--- src/rtl/vga_scan_ctrl.sv ---
// rtl/vga_scan_ctrl.sv - VGA scan counters with registered, blanked 4-4-4 colour and sync outputs
module vga_scan_ctrl #(
    parameter int CLK_DIV  = 4,
    parameter int H_ACTIVE = 640,
    parameter int H_FP     = 16,
    parameter int H_SYNC   = 96,
    parameter int H_BP     = 48,
    parameter int V_ACTIVE = 480,
    parameter int V_FP     = 10,
    parameter int V_SYNC   = 2,
    parameter int V_BP     = 33
) (
    input  logic        clk,
    input  logic        rst,
    input  logic [11:0] disp_value_RGB,
    input  logic        in_disp_area,
    output logic [9:0]  scan_x,
    output logic [9:0]  scan_y,
    output logic        hs,
    output logic        vs,
    output logic [3:0]  vga_r,
    output logic [3:0]  vga_g,
    output logic [3:0]  vga_b,
    output logic        video_on,
    output logic        frame_tick
);
    localparam int H_TOTAL = H_ACTIVE + H_FP + H_SYNC + H_BP;
    localparam int V_TOTAL = V_ACTIVE + V_FP + V_SYNC + V_BP;
    localparam int DIV_W   = (CLK_DIV > 1) ? $clog2(CLK_DIV) : 1;

    localparam logic [DIV_W-1:0] DIV_LAST = DIV_W'(CLK_DIV - 1);
    localparam logic [9:0] H_LAST       = 10'(H_TOTAL - 1);
    localparam logic [9:0] V_LAST       = 10'(V_TOTAL - 1);
    localparam logic [9:0] H_VIS        = 10'(H_ACTIVE);
    localparam logic [9:0] V_VIS        = 10'(V_ACTIVE);
    localparam logic [9:0] H_SYNC_FIRST = 10'(H_ACTIVE + H_FP);
    localparam logic [9:0] H_SYNC_LAST  = 10'(H_ACTIVE + H_FP + H_SYNC - 1);
    localparam logic [9:0] V_SYNC_FIRST = 10'(V_ACTIVE + V_FP);
    localparam logic [9:0] V_SYNC_LAST  = 10'(V_ACTIVE + V_FP + V_SYNC - 1);

    logic [DIV_W-1:0] div_q, div_d;
    logic [9:0]       h_cnt_q, h_cnt_d;
    logic [9:0]       v_cnt_q, v_cnt_d;
    logic [11:0]      rgb_q, rgb_d;
    logic             video_on_q, video_on_d;
    logic             hs_q, hs_d;
    logic             vs_q, vs_d;
    logic             frame_tick_q, frame_tick_d;

    logic pix_en;
    logic h_last;
    logic v_last;
    logic active;

    // With CLK_DIV = 1 the divider is pinned at 0, so pix_en is constantly high.
    assign pix_en = (div_q == DIV_LAST);
    assign h_last = (h_cnt_q == H_LAST);
    assign v_last = (v_cnt_q == V_LAST);
    assign active = (h_cnt_q < H_VIS) && (v_cnt_q < V_VIS);

    always_comb begin
        div_d        = pix_en ? '0 : div_q + 1'b1;
        h_cnt_d      = h_cnt_q;
        v_cnt_d      = v_cnt_q;
        rgb_d        = rgb_q;
        video_on_d   = video_on_q;
        hs_d         = hs_q;
        vs_d         = vs_q;
        frame_tick_d = pix_en && h_last && v_last;
        if (pix_en) begin
            h_cnt_d = h_last ? '0 : h_cnt_q + 10'd1;
            if (h_last) begin
                v_cnt_d = v_last ? '0 : v_cnt_q + 10'd1;
            end
            // Output stage samples the position being left, so it trails the counters by one pixel.
            rgb_d      = (active && in_disp_area) ? disp_value_RGB : 12'h000;
            video_on_d = active;
            hs_d       = !((h_cnt_q >= H_SYNC_FIRST) && (h_cnt_q <= H_SYNC_LAST));
            vs_d       = !((v_cnt_q >= V_SYNC_FIRST) && (v_cnt_q <= V_SYNC_LAST));
        end
    end

    always_ff @(posedge clk) begin
        if (!rst) begin
            div_q        <= '0;
            h_cnt_q      <= '0;
            v_cnt_q      <= '0;
            rgb_q        <= '0;
            video_on_q   <= 1'b0;
            hs_q         <= 1'b1;
            vs_q         <= 1'b1;
            frame_tick_q <= 1'b0;
        end else begin
            div_q        <= div_d;
            h_cnt_q      <= h_cnt_d;
            v_cnt_q      <= v_cnt_d;
            rgb_q        <= rgb_d;
            video_on_q   <= video_on_d;
            hs_q         <= hs_d;
            vs_q         <= vs_d;
            frame_tick_q <= frame_tick_d;
        end
    end

    assign scan_x     = h_cnt_q;
    assign scan_y     = v_cnt_q;
    assign hs         = hs_q;
    assign vs         = vs_q;
    assign vga_r      = rgb_q[11:8];
    assign vga_g      = rgb_q[7:4];
    assign vga_b      = rgb_q[3:0];
    assign video_on   = video_on_q;
    assign frame_tick = frame_tick_q;
endmodule

--- config.mk ---
export PLATFORM = ihp-sg13g2
export DESIGN_NAME = vga_scan_ctrl
export DESIGN_NICKNAME = d
export VERILOG_FILES = /design/src/rtl/vga_scan_ctrl.sv
export SDC_FILE = /design/constraint.sdc
export NUM_CORES = 1
export LEC_CHECK = 0
export BUFFER_PORTS_ARGS = -buffer_cell sg13g2_buf_4
export CAP_MARGIN = 20
export CORE_MARGIN = 35
export CORE_UTILIZATION = 30
export CTS_BUF_LIST = sg13g2_buf_8
export DETAILED_ROUTE_END_ITERATION = 12
export SETUP_SLACK_MARGIN = 0.05
export SLEW_MARGIN = 20
export SYNTH_ARGS = -nofsm -noshare
export SYNTH_HDL_FRONTEND = slang
export SYNTH_SLANG_ARGS = --single-unit
--- constraint.sdc ---
create_clock -name clk -period 1.3 [get_ports clk]
set_input_delay 0.065 -clock clk [delete_from_list [all_inputs] [get_ports clk]]
set_output_delay 0.065 -clock clk [all_outputs]
set_load 0.01 [all_outputs]
==> summary.txt, run 1 <==
Layout
  – Fillcell total: 605
  – Share of layout cells above drive strength 1: 22.4%
  – Final non-filler cell total: 299
  – ANT cells: 0
  – Nets: 314
  – Synth-to-Final Area Change: 43.2%

Clock network
  – CTS Hold Bufs: 0
  – CTS tree: done
  – Reg clk slew, reported paths: 0.03 ns
  – Clock buffer count from CTS: 9
  – Max H-tree Level: 3
  – CTS max path bufs: 2
  – Sink Count: 38
  – Worst-Skew Late Latency: 0.17 ns
  – Clk root buf: buf_8

Drt
  – Drt total wl: 7290 µm
  – WL Metal3: 3690 µm
  – Metal4 WL: 59 µm
  – First-pass iteration count of the detailed router: 4
  – Vias post-DR: 1531
  – DRC violations left: 0
  – Final antenna-violating net count: 0
  – DR iter-0 viols: 75
  – Drt wl/cell: 24.4 µm
  – DRT Metal2 WL: 3550 µm
  – Vias per cell: 5.12

Timing
  – Final setup viols: 0
  – Unrepaired setup endpoints after global routing: true
  – Final Critical Period: 1.17 ns
  – Crit share post-route: 90.4%
  – Pins over their slew limit: 0
  – Worst-Margin Slew: 0.209 ns
  – Max-fanout violation count: 0
  – Final Hold Vio Count: 0
  – Maximum clock rate: 0.851 GHz
  – Setup TNS: 0 ns
  – Clock skew: 0.00201 ns
  – Worst rel slew slack: 91.7%

Min path
  – HP Class: input pin to register
  – Hold depth: 2

Synthesis
  – Synth warn: 1
  – Post-Syn Area: 3240 µm²
  – Ranking of synthesized cells by area: dfrbpq_1 57%, a22oi_1 4.4%, nor2_1 4.0%, xor2_1 4.0%, nand2_1 2.7%
  – Synth Instances: 179
  – Avg Inst Size Synth: 18.1 µm²
  – Synth unique cells: 27
  – Area leader, netlist: dfrbpq_1
  – Yosys top cell area share: 57.5%
  – Synthesis-stage register bit count: 38
  – Post-synthesis sequential area ratio: 57.5%

Floorplan
  – Well Taps: 0
  – Core ar.: 10200 µm²
  – Starting Density: 31.8%
  – Top-level port count: 51
  – DIE AREA: 30300 µm²
  – Row Count: 26
  – Die width: 174 µm
  – DIE HEIGHT: 174 µm

Placed design
  – IO buf count: 50
  – Cells after DPL: 283
  – Routability cong.: 0.551
  – Dpl hpwl: 5980 µm

Setup path
  – CP Data Arrival Time: 1.22 ns
  – R2r worst-path depth: 7
  – CP max FO: 6
  – Crit. End Element: register
  – CP Data Required Time: 1.35 ns
  – CP startpoint kind: register
  – Setup slack, reg-to-reg: 0.13 ns
  – Critical path class: register to register

Global routing
  – Grt Metal4 use: 0%
  – Tot GR Track Use: 3.37%
  – Metal3 Track Usage GR: 6.21%
  – Total congestion overflow: 0
  – GRT busiest layer: Metal2
  – First-pass GRT wire length: 11400 µm
  – Metal2 Use GR: 7.34%
  – Largest net degree at the start of global routing: 9
  – Number of global-route vias before repair: 1695
  – Initial antenna violation count: 0

Flow run
  – Max-cap viol count: 0

Run status
  – Outcome: completed

Power and ir drop
  – Maximum vdd ir drop: 2080 µV
  – Pleak: 376 nW
  – PD cells: 541 nW/µm²
==> cell usage in the layout (no fill, tap or decap), types with 2 or more instances in the layout <==
master / Yosys / final
nand4_1: 7 / 7
xor2_1: 9 / 9
tiehi: 1 / 38
or3_1: 3 / 3
dfrbpq_1: 38 / 38
a21oi_1: 9 / 9
xnor2_1: 6 / 6
nor2_1: 18 / 18
and2_1: 7 / 7
a22oi_1: 13 / 13
buf_1: 3 / 26
nor3_1: 3 / 2
nor4_2: 2 / 2
buf_8: 1 / 11
nor4_1: 2 / 2
nand3b_1: 2 / 2
or4_1: 2 / 2
and3_1: 3 / 3
o21ai_1: 7 / 7
nand2b_1: 2 / 2
nand2_1: 12 / 11
nand3_1: 9 / 9
inv_1: 14 / 16
buf_4: 0 / 50
==> worst max-delay path, cell delays in order, from the launching register on <==
cell and delay (ns):
dfrbpq_1 0.24, nand3b_1 0.15, nor4_2 0.14, buf_2 0.13, buf_1 0.08, nand4_1 0.13, xor2_1 0.13, nor2_1 0.05
==> timing repair <==
action / in CTS / in global routing
resized for setup: 1 / 2
setup endpoints to repair: 3 / 9
pin swaps: 1 / 3
setup buffers: 0 / 5
==> path summary, 6_finish.rpt <==
path / start / end
worst max-delay path: scan_x[9]$_SDFFE_PN0P_ / scan_y[4]$_SDFFE_PN0P_
worst min-delay path: rst / vs$_SDFFE_PN1P_
worst min register to register: rgb_q[7]$_SDFFE_PN0P_ / rgb_q[7]$_SDFFE_PN0P_
worst max register to register: scan_x[9]$_SDFFE_PN0P_ / scan_y[4]$_SDFFE_PN0P_
==> final cells by class <==
cell class | instances | area (µm²) | area share (%)
tie | 38 | 276 | 5.94
clock buffer | 9 | 212 | 4.57
multi-input combinational | 119 | 1230 | 26.6
sequential | 38 | 1860 | 40.1
timing repair buffer | 79 | 971 | 20.9
inverter | 14 | 76.2 | 1.64
clock inverter | 2 | 10.9 | 0.235
==> power breakdown <==
part / switching (W) / internal [W]
registers: 0.00000645 / 0.00160
clock network: 0.000302 / 0.000512
logic: 0.0000497 / 0.0000449
==> logic make-up (layout without fill, tap and decap cells) <==
logic type / count (synthesis) / count (layout) / share of synthesized area [%]
AO/OA/AOI/OAI: 29 / 29 / 8.83
XOR/XNOR: 15 / 15 / 6.72
buffers and inverters: 21 / 104 / 4.59
flip-flops: 38 / 38 / 57.5
multiplexers: 1 / 1 / 0.560
other: 1 / 38 / 0.224
AND/OR/NAND/NOR: 74 / 74 / 21.6
==> through the flow <==
stage	util (%)	setup slack (ns)	instance area, µm²	total power [W]	hold slack [ns]
4_1_cts	45.0	0.0697	4580	0.00254	0.0391
2_1_floorplan	-	0.185	3510	0.00166	0.176
3_5_place_dp	42.7	0.0550	4350	0.00171	0.224
6_report	45.5	0.125	4640	0.00251	0.0422
3_3_place_gp	42.7	0.0653	4350	0.00171	0.220
5_1_grt	45.5	0.0351	4640	0.00260	0.0373
==> sequential cells by signal, summed over array words and instances, names as in the netlist <==
signal,cells
rgb_q,12
scan_x,10
scan_y,10
div_q,2
frame_tick,1
hs,1
video_on,1
vs,1
==> layer usage <==
metal   vias up  part of all wire, %
Metal4        0                 0.81
Metal1      848                    -
Metal2      681                   49
Metal3        2                   51
Metal5        -                    0
==> Yosys cell counts (all sizes together) <==
cell type,count
nand3,9
nand2b,2
nand4,7
nor4,4
dfrbpq,38
o21ai,7
or4,2
xor2,9
tiehi,1
buf,7
and2,7
nand3b,2
a21oi,9
nor3,3
nor2,19
a22oi,13
inv,14
or2,1
nand2,12
or3,3
mux2,1
and3,3
xnor2,6
(Power assumes the default switching activity.)
==> run 2, diff against run 1 <==
RECOVER_POWER = 25   (was default)
==> run 2 against run 1 <==
Net effect:
- die area unchanged
- worst setup slack improved by 0.0015 ns
- fmax up 0.13%
- power shrank 0.40%
- cell count did not move
- clock skew about the same
- via count is 0.13% higher
- sequential power hardly changed
- global-route usage unchanged
- clock power decreased by 0.5%
- critical path type unchanged
- critical endpoint unchanged
- largest power group unchanged
==> summary.txt, run 2 (synthesized netlist as in run 1, its figures left out) <==
Setup path
  – CP Data Arrival Time: 1.22 ns (about the same)
  – Critical path class: register to register
  – Reg2reg end: scan_y[4]$_SDFFE_PN0P_
  – Cell breakdown of the critical path: nand3b_1 > nor4_2 > buf_2 > buf_1 > nand4_1 > xor2_1 > nor2_1
  – Setup slack, reg-to-reg: 0.13 ns (about the same)
  – Max incr delay on CP: 0.24 ns (about the same)
  – CP delay by family, top: simple AND/OR/NAND/NOR gates
  – Slowest-stage cell, CP: dfrbpq_1
  – R2r worst-path depth: 7 (unchanged)
  – CP Data Required Time: 1.35 ns (about the same)
  – WP buf/inv: 2 (unchanged)
  – Crit. End Element: register
  – CP max FO: 6 (unchanged)
  – Reg2Reg Launch Point: scan_x[9]$_SDFFE_PN0P_
  – CP startpoint kind: register

Drt
  – WL Metal3: 3630 µm (-1.5%)
  – Vias post-DR: 1533 (+0.13%)
  – Vias per cell: 5.13 (+0.13%)
  – Metal4 WL: 147 µm (+150%)
  – Final antenna-violating net count: 0 (unchanged)
  – DRT Metal2 WL: 3480 µm (-2.0%)
  – DR iter-0 viols: 73 (-2.7%)
  – First-pass iteration count of the detailed router: 4 (unchanged)
  – Drt total wl: 7260 µm (-0.52%)
  – DRC violations left: 0 (unchanged)
  – Drt wl/cell: 24.3 µm (-0.52%)

Layout
  – Max reg flops: 12 (unchanged)
  – Fillcell total: 621 (+2.6%)
  – Share of layout cells above drive strength 1: 16.7% (-5.7 points)
  – Commonest non-fill, non-tap cell in the layout: buf_1
  – Commonest non-fill, non-tap cells in the layout: 43 x buf_1, 38 x dfrbpq_1, 38 x tiehi
  – Nets: 314 (unchanged)
  – ANT cells: 0 (unchanged)
  – Synth-to-Final Area Change: 39.4%
  – Largest Register: rgb_q

Floorplan
  – Well Taps: 0 (unchanged)
  – DIE AREA: 30300 µm² (unchanged)
  – Starting Density: 31.8% (unchanged)
  – Core ar.: 10200 µm² (unchanged)
  – Row Count: 26 (unchanged)
  – DIE HEIGHT: 174 µm (unchanged)
  – Top-level port count: 51 (unchanged)
  – Die width: 174 µm (unchanged)

Placed design
  – Dpl hpwl: 5980 µm (unchanged)
  – IO buf count: 50 (unchanged)
  – Dpl ws: 0.0550 ns (unchanged)
  – Routability cong.: 0.551 (unchanged)

Timing
  – Final setup margin: 0.127 ns (+0.00152 ns)
  – Worst-Margin Slew: 0.206 ns (-0.00254 ns)
  – Crit share post-route: 90.3% (-0.12 points)
  – Final Hold Vio Count: 0 (unchanged)
  – Final Critical Period: 1.17 ns (-0.00152 ns)
  – Setup TNS: 0 ns (unchanged)
  – Pins over their slew limit: 0 (unchanged)
  – Worst rel slew slack: 91.8% (+0.10 points)
  – Max-fanout violation count: 0 (unchanged)
  – Clock skew: 0.00227 ns (+0.000268 ns)
  – Hold_ws: 0.0451 ns (+0.00293 ns)
  – Maximum clock rate: 0.852 GHz (+0.13%)
  – Final setup viols: 0 (unchanged)
  – Unrepaired setup endpoints after global routing: true

Global routing
  – GRT busiest layer: Metal2
  – Initial antenna violation count: 0 (unchanged)
  – First-pass GRT wire length: 11400 µm (unchanged)
  – Grt Metal4 use: 0% (unchanged)
  – Metal2 Use GR: 7.34% (unchanged)
  – Tot GR Track Use: 3.37% (unchanged)
  – Metal3 Track Usage GR: 6.21% (unchanged)
  – Largest net degree at the start of global routing: 9 (unchanged)
  – Total congestion overflow: 0 (unchanged)
  – Number of global-route vias before repair: 1695 (unchanged)

Clock network
  – Sink Count: 38 (unchanged)
  – Max H-tree Level: 3 (unchanged)
  – Worst-Skew Late Latency: 0.17 ns (about the same)
  – Clk root buf: buf_8
  – CTS max path bufs: 2 (unchanged)
  – Reg clk slew, reported paths: 0.03 ns (about the same)
  – CTS tree: done
  – Clock buffer count from CTS: 9 (unchanged)

Min path
  – Hold EP: vs$_SDFFE_PN1P_
  – Hold_sp: rst
  – HP Class: input pin to register
  – Hold depth: 2 (unchanged)

Flow run
  – Max-cap viol count: 0 (unchanged)

Power and ir drop
  – Maximum vdd ir drop: 2090 µV (about the same)
  – PD cells: 554 nW/µm² (+2.3%)
  – Tot Pwr: 0.00250 W (-0.40%)
  – Pleak: 378 nW (+0.62%)

Run status
  – Outcome: completed
## run 2: timing repair
item	CTS	global route
gates cloned	0	0
endpoints found under the setup margin	3	9
pin swaps	1	3
hold buffers	0	0
setup buffers	0	5
gates resized for setup	1	2
## run 2: worst register-to-register path, delay by kind of cell, from the launching register on
| family | cells | stage delay (ns) |
|---|---|---|
| AND/OR/NAND/NOR | 4 | 0.47 |
| flip-flops | 1 | 0.24 |
| buffers and inverters | 2 | 0.21 |
| XOR/XNOR | 1 | 0.13 |
## run 2: where the power goes
| part | switching, W | total, W | internal [W] |
|---|---|---|---|
| sequential | 0.00000588 | 0.00160 | 0.00160 |
| clock | 0.000298 | 0.000810 | 0.000512 |
| combinational | 0.0000499 | 0.0000889 | 0.0000390 |
| total | 0.000354 | 0.00250 | 0.00215 |
## run 2: routing by layer
| metal | part of all wire, % | vias to the layer above |
|---|---|---|
| Metal3 | 50 | 13 |
| Metal5 | 0 | - |
| Metal2 | 48 | 673 |
| Metal4 | 2.0 | 0 |
| Metal1 | - | 847 |
## run 2: worst max-delay path by stage
stage | from | endpoint | slack (ns) | cells after the start
after floorplan | scan_x[7]$_SDFFE_PN0P_ | scan_y[8]$_SDFFE_PN0P_ | 0.18 | 5
after global placement | scan_x[9]$_SDFFE_PN0P_ | scan_y[8]$_SDFFE_PN0P_ | 0.07 | 5
after detailed placement | scan_x[9]$_SDFFE_PN0P_ | scan_y[8]$_SDFFE_PN0P_ | 0.05 | 5
after CTS | scan_x[1]$_SDFFE_PN0P_ | scan_x[9]$_SDFFE_PN0P_ | 0.07 | 6
after global routing | scan_x[9]$_SDFFE_PN0P_ | scan_y[4]$_SDFFE_PN0P_ | 0.04 | 7
final | scan_x[9]$_SDFFE_PN0P_ | scan_y[4]$_SDFFE_PN0P_ | 0.13 | 7
## run 2: area by class of cell
class                           instances  area (µm²)  area share (%)
Timing Repair Buffer                   79         847            18.8
Sequential cell                        38        1860            41.2
Tie cell                               38         276            6.10
Multi-Input combinational cell        119        1230            27.3
Inverter                               14        76.2            1.69
Clock inverter                          2        10.9           0.241
Clock buffer                            9         212            4.70
## run 2: through the flow
stage	cell area (µm²)	utilization, %	instances
after floorplan	3510	-	216
after global placement	4350	42.7	283
after detailed placement	4350	42.7	283
after CTS	4580	45.0	294
after global routing	4520	44.3	299
final	4520	44.3	299
==> run 3, diff against run 2 <==
CORE_UTILIZATION = 54   (was 30)
PLACE_DENSITY = 0.83   (was default)
==> run 3 against run 2 <==
Net effect:
- combinational power up 2%
- die area down 28%
- fmax shrank 1.3%
- sequential cell count is the same
- cell area is 0.80% lower
- global-route usage is 1.2 points higher
- worst hold slack gained 0.011 ns
- sequential power barely moved
- critical endpoint unchanged
==> summary.txt, run 3 (synthesized netlist as in run 1, its figures left out) <==
Run status
  – Outcome: completed

Drt
  – DR iter-0 viols: 108 (+48%)
  – Drt total wl: 7290 µm (+0.54%)
  – Final antenna-violating net count: 0 (unchanged)
  – DRC violations left: 0 (unchanged)
  – WL Metal3: 3430 µm (-5.7%)
  – Drt wl/cell: 24.7 µm (+1.9%)
  – Top sig layer: Metal4
  – DRT Metal2 WL: 3790 µm (+9.0%)
  – Metal4 WL: 81 µm (-45%)
  – Vias post-DR: 1540 (+0.46%)
  – Vias per cell: 5.22 (+1.8%)
  – First-pass iteration count of the detailed router: 4 (unchanged)

Clock network
  – Reg clk slew, reported paths: 0.03 ns (about the same)
  – Worst-Skew Late Latency: 0.17 ns (about the same)
  – Max H-tree Level: 3 (unchanged)
  – Clk root buf: buf_8
  – CTS max path bufs: 2 (unchanged)
  – Clock buffer count from CTS: 9 (unchanged)
  – CTS tree: done
  – CTS Hold Bufs: 0 (unchanged)
  – Sink Count: 38 (unchanged)

Timing
  – Pins over their slew limit: 0 (unchanged)
  – Worst rel slew slack: 90.7% (-1.1 points)
  – Final setup viols: 0 (unchanged)
  – Clock skew: 0.00248 ns (+0.000208 ns)
  – Setup TNS: 0 ns (unchanged)
  – Final Hold Vio Count: 0 (unchanged)
  – Max-fanout violation count: 0 (unchanged)
  – Hold_ws: 0.0564 ns (+0.0113 ns)
  – Unrepaired setup endpoints after global routing: false
  – Worst-Margin Slew: 0.234 ns (+0.0278 ns)
  – Final Critical Period: 1.19 ns (+0.0152 ns)
  – Crit share post-route: 91.4% (+1.2 points)
  – Maximum clock rate: 0.841 GHz (-1.3%)

Setup path
  – CP Data Required Time: 1.35 ns (about the same)
  – CP max FO: 5 (-1)
  – CP startpoint kind: register
  – CP Data Arrival Time: 1.23 ns (about the same)
  – Crit. End Element: register
  – Critical path class: register to register

Placed design
  – Dpl hpwl: 5900 µm (-1.3%)
  – IO buf count: 50 (unchanged)
  – Routability cong.: 0.519 (-5.9%)
  – Cell Area, Placed: 4300 µm² (-1.2%)

Layout
  – ANT cells: 0 (unchanged)
  – Largest Register: rgb_q
  – Synth-to-Final Area Change: 38.3%
  – Max reg flops: 12 (unchanged)
  – Finished Cell Area: 4480 µm² (-0.80%)
  – Commonest non-fill, non-tap cell in the layout: tiehi
  – Nets: 310 (-1.3%)
  – Commonest non-fill, non-tap cells in the layout: 38 x tiehi, 37 x buf_1, 35 x dfrbpq_1
  – Share of layout cells above drive strength 1: 18.3% (+1.6 points)

Floorplan
  – Starting Density: 58.4% (+27 points)
  – Die width: 147 µm (-15%)
  – Well Taps: 0 (unchanged)
  – Top-level port count: 51 (unchanged)
  – Core ar.: 5550 µm² (-46%)
  – Row Count: 19 (-27%)
  – DIE HEIGHT: 147 µm (-15%)
  – DIE AREA: 21700 µm² (-28%)

Global routing
  – First-pass GRT wire length: 10900 µm (-4.2%)
  – Initial antenna violation count: 0 (unchanged)
  – Number of global-route vias before repair: 1582 (-6.7%)
  – Largest net degree at the start of global routing: 9 (unchanged)
  – Total congestion overflow: 0 (unchanged)
  – Tot GR Track Use: 4.56% (+1.2 points)

Flow run
  – Max-cap viol count: 0 (unchanged)

Power and ir drop
  – Pleak: 99.0 nW (-74%)
  – Maximum vdd ir drop: 5070 µV (+140%)
  – PD cells: 558 nW/µm² (+0.67%)

Min path
  – HP Class: input pin to register
## run 3: cell types whose count changed in the layout (fill, tap and decap cells not counted), sizes merged
cell and delta:
buf -4
## run 3: worst max-delay path, stage by stage (launching register included)
cell and delay, ns:
dfrbpq_1 0.20, nand3b_1 0.16, nor4_2 0.24, buf_2 0.15
nand4_1 0.13, xor2_1 0.13, nor2_1 0.05
## run 3: layout make-up
| class | instances | area (µm²) |
|---|---|---|
| Clock inverter | 2 | 10.9 |
| Multi-Input combinational cell | 119 | 1230 |
| Tie cell | 38 | 276 |
| Fill cell | 224 | 1070 |
| Sequential cell | 38 | 1870 |
| Clock buffer | 9 | 212 |
| Timing Repair Buffer | 75 | 813 |
| Inverter | 14 | 76.2 |
## run 3: final timing paths
path                                             start                      to  slack (ns)  cells after the start
worst max-delay path            scan_x[7]$_SDFFE_PN0P_  scan_y[4]$_SDFFE_PN0P_        0.11                      6
worst min-delay path                               rst         vs$_SDFFE_PN1P_        0.06                      2
worst max register to register  scan_x[7]$_SDFFE_PN0P_  scan_y[4]$_SDFFE_PN0P_        0.11                      6
worst min register to register         hs$_SDFFE_PN1P_         hs$_SDFFE_PN1P_        0.31                      2
## run 3: what timing repair did
item | in CTS | in global routing
setup endpoints to repair | 1 | 13
pin swaps | 1 | 8
setup buffers | 0 | 6
resized for setup | 0 | 11
## run 3: metal layers
layer / vias to the layer above / global-route usage (%)
Metal1: 843 / -
Metal2: 678 / 10.8
Metal3: 19 / 7.74
Metal4: 0 / 0
Metal5: - / 0
## run 3: per-stage QoR
stage                     util (%)  instances  total power, W  setup WS [ns]
after global placement        77.5        278         0.00171         0.0731
after floorplan                  -        216         0.00166          0.185
final                         80.7        295         0.00250          0.112
after CTS                     81.5        289         0.00251         0.0520
after global routing          80.7        295         0.00256         0.0240
after detailed placement      77.5        278         0.00171         0.0664
## run 3: power by group
| group | internal [W] | total, W | switching, W |
|---|---|---|---|
| sequential | 0.00160 | 0.00160 | 0.00000539 |
| combinational | 0.0000387 | 0.0000908 | 0.0000521 |
| clock | 0.000511 | 0.000805 | 0.000293 |
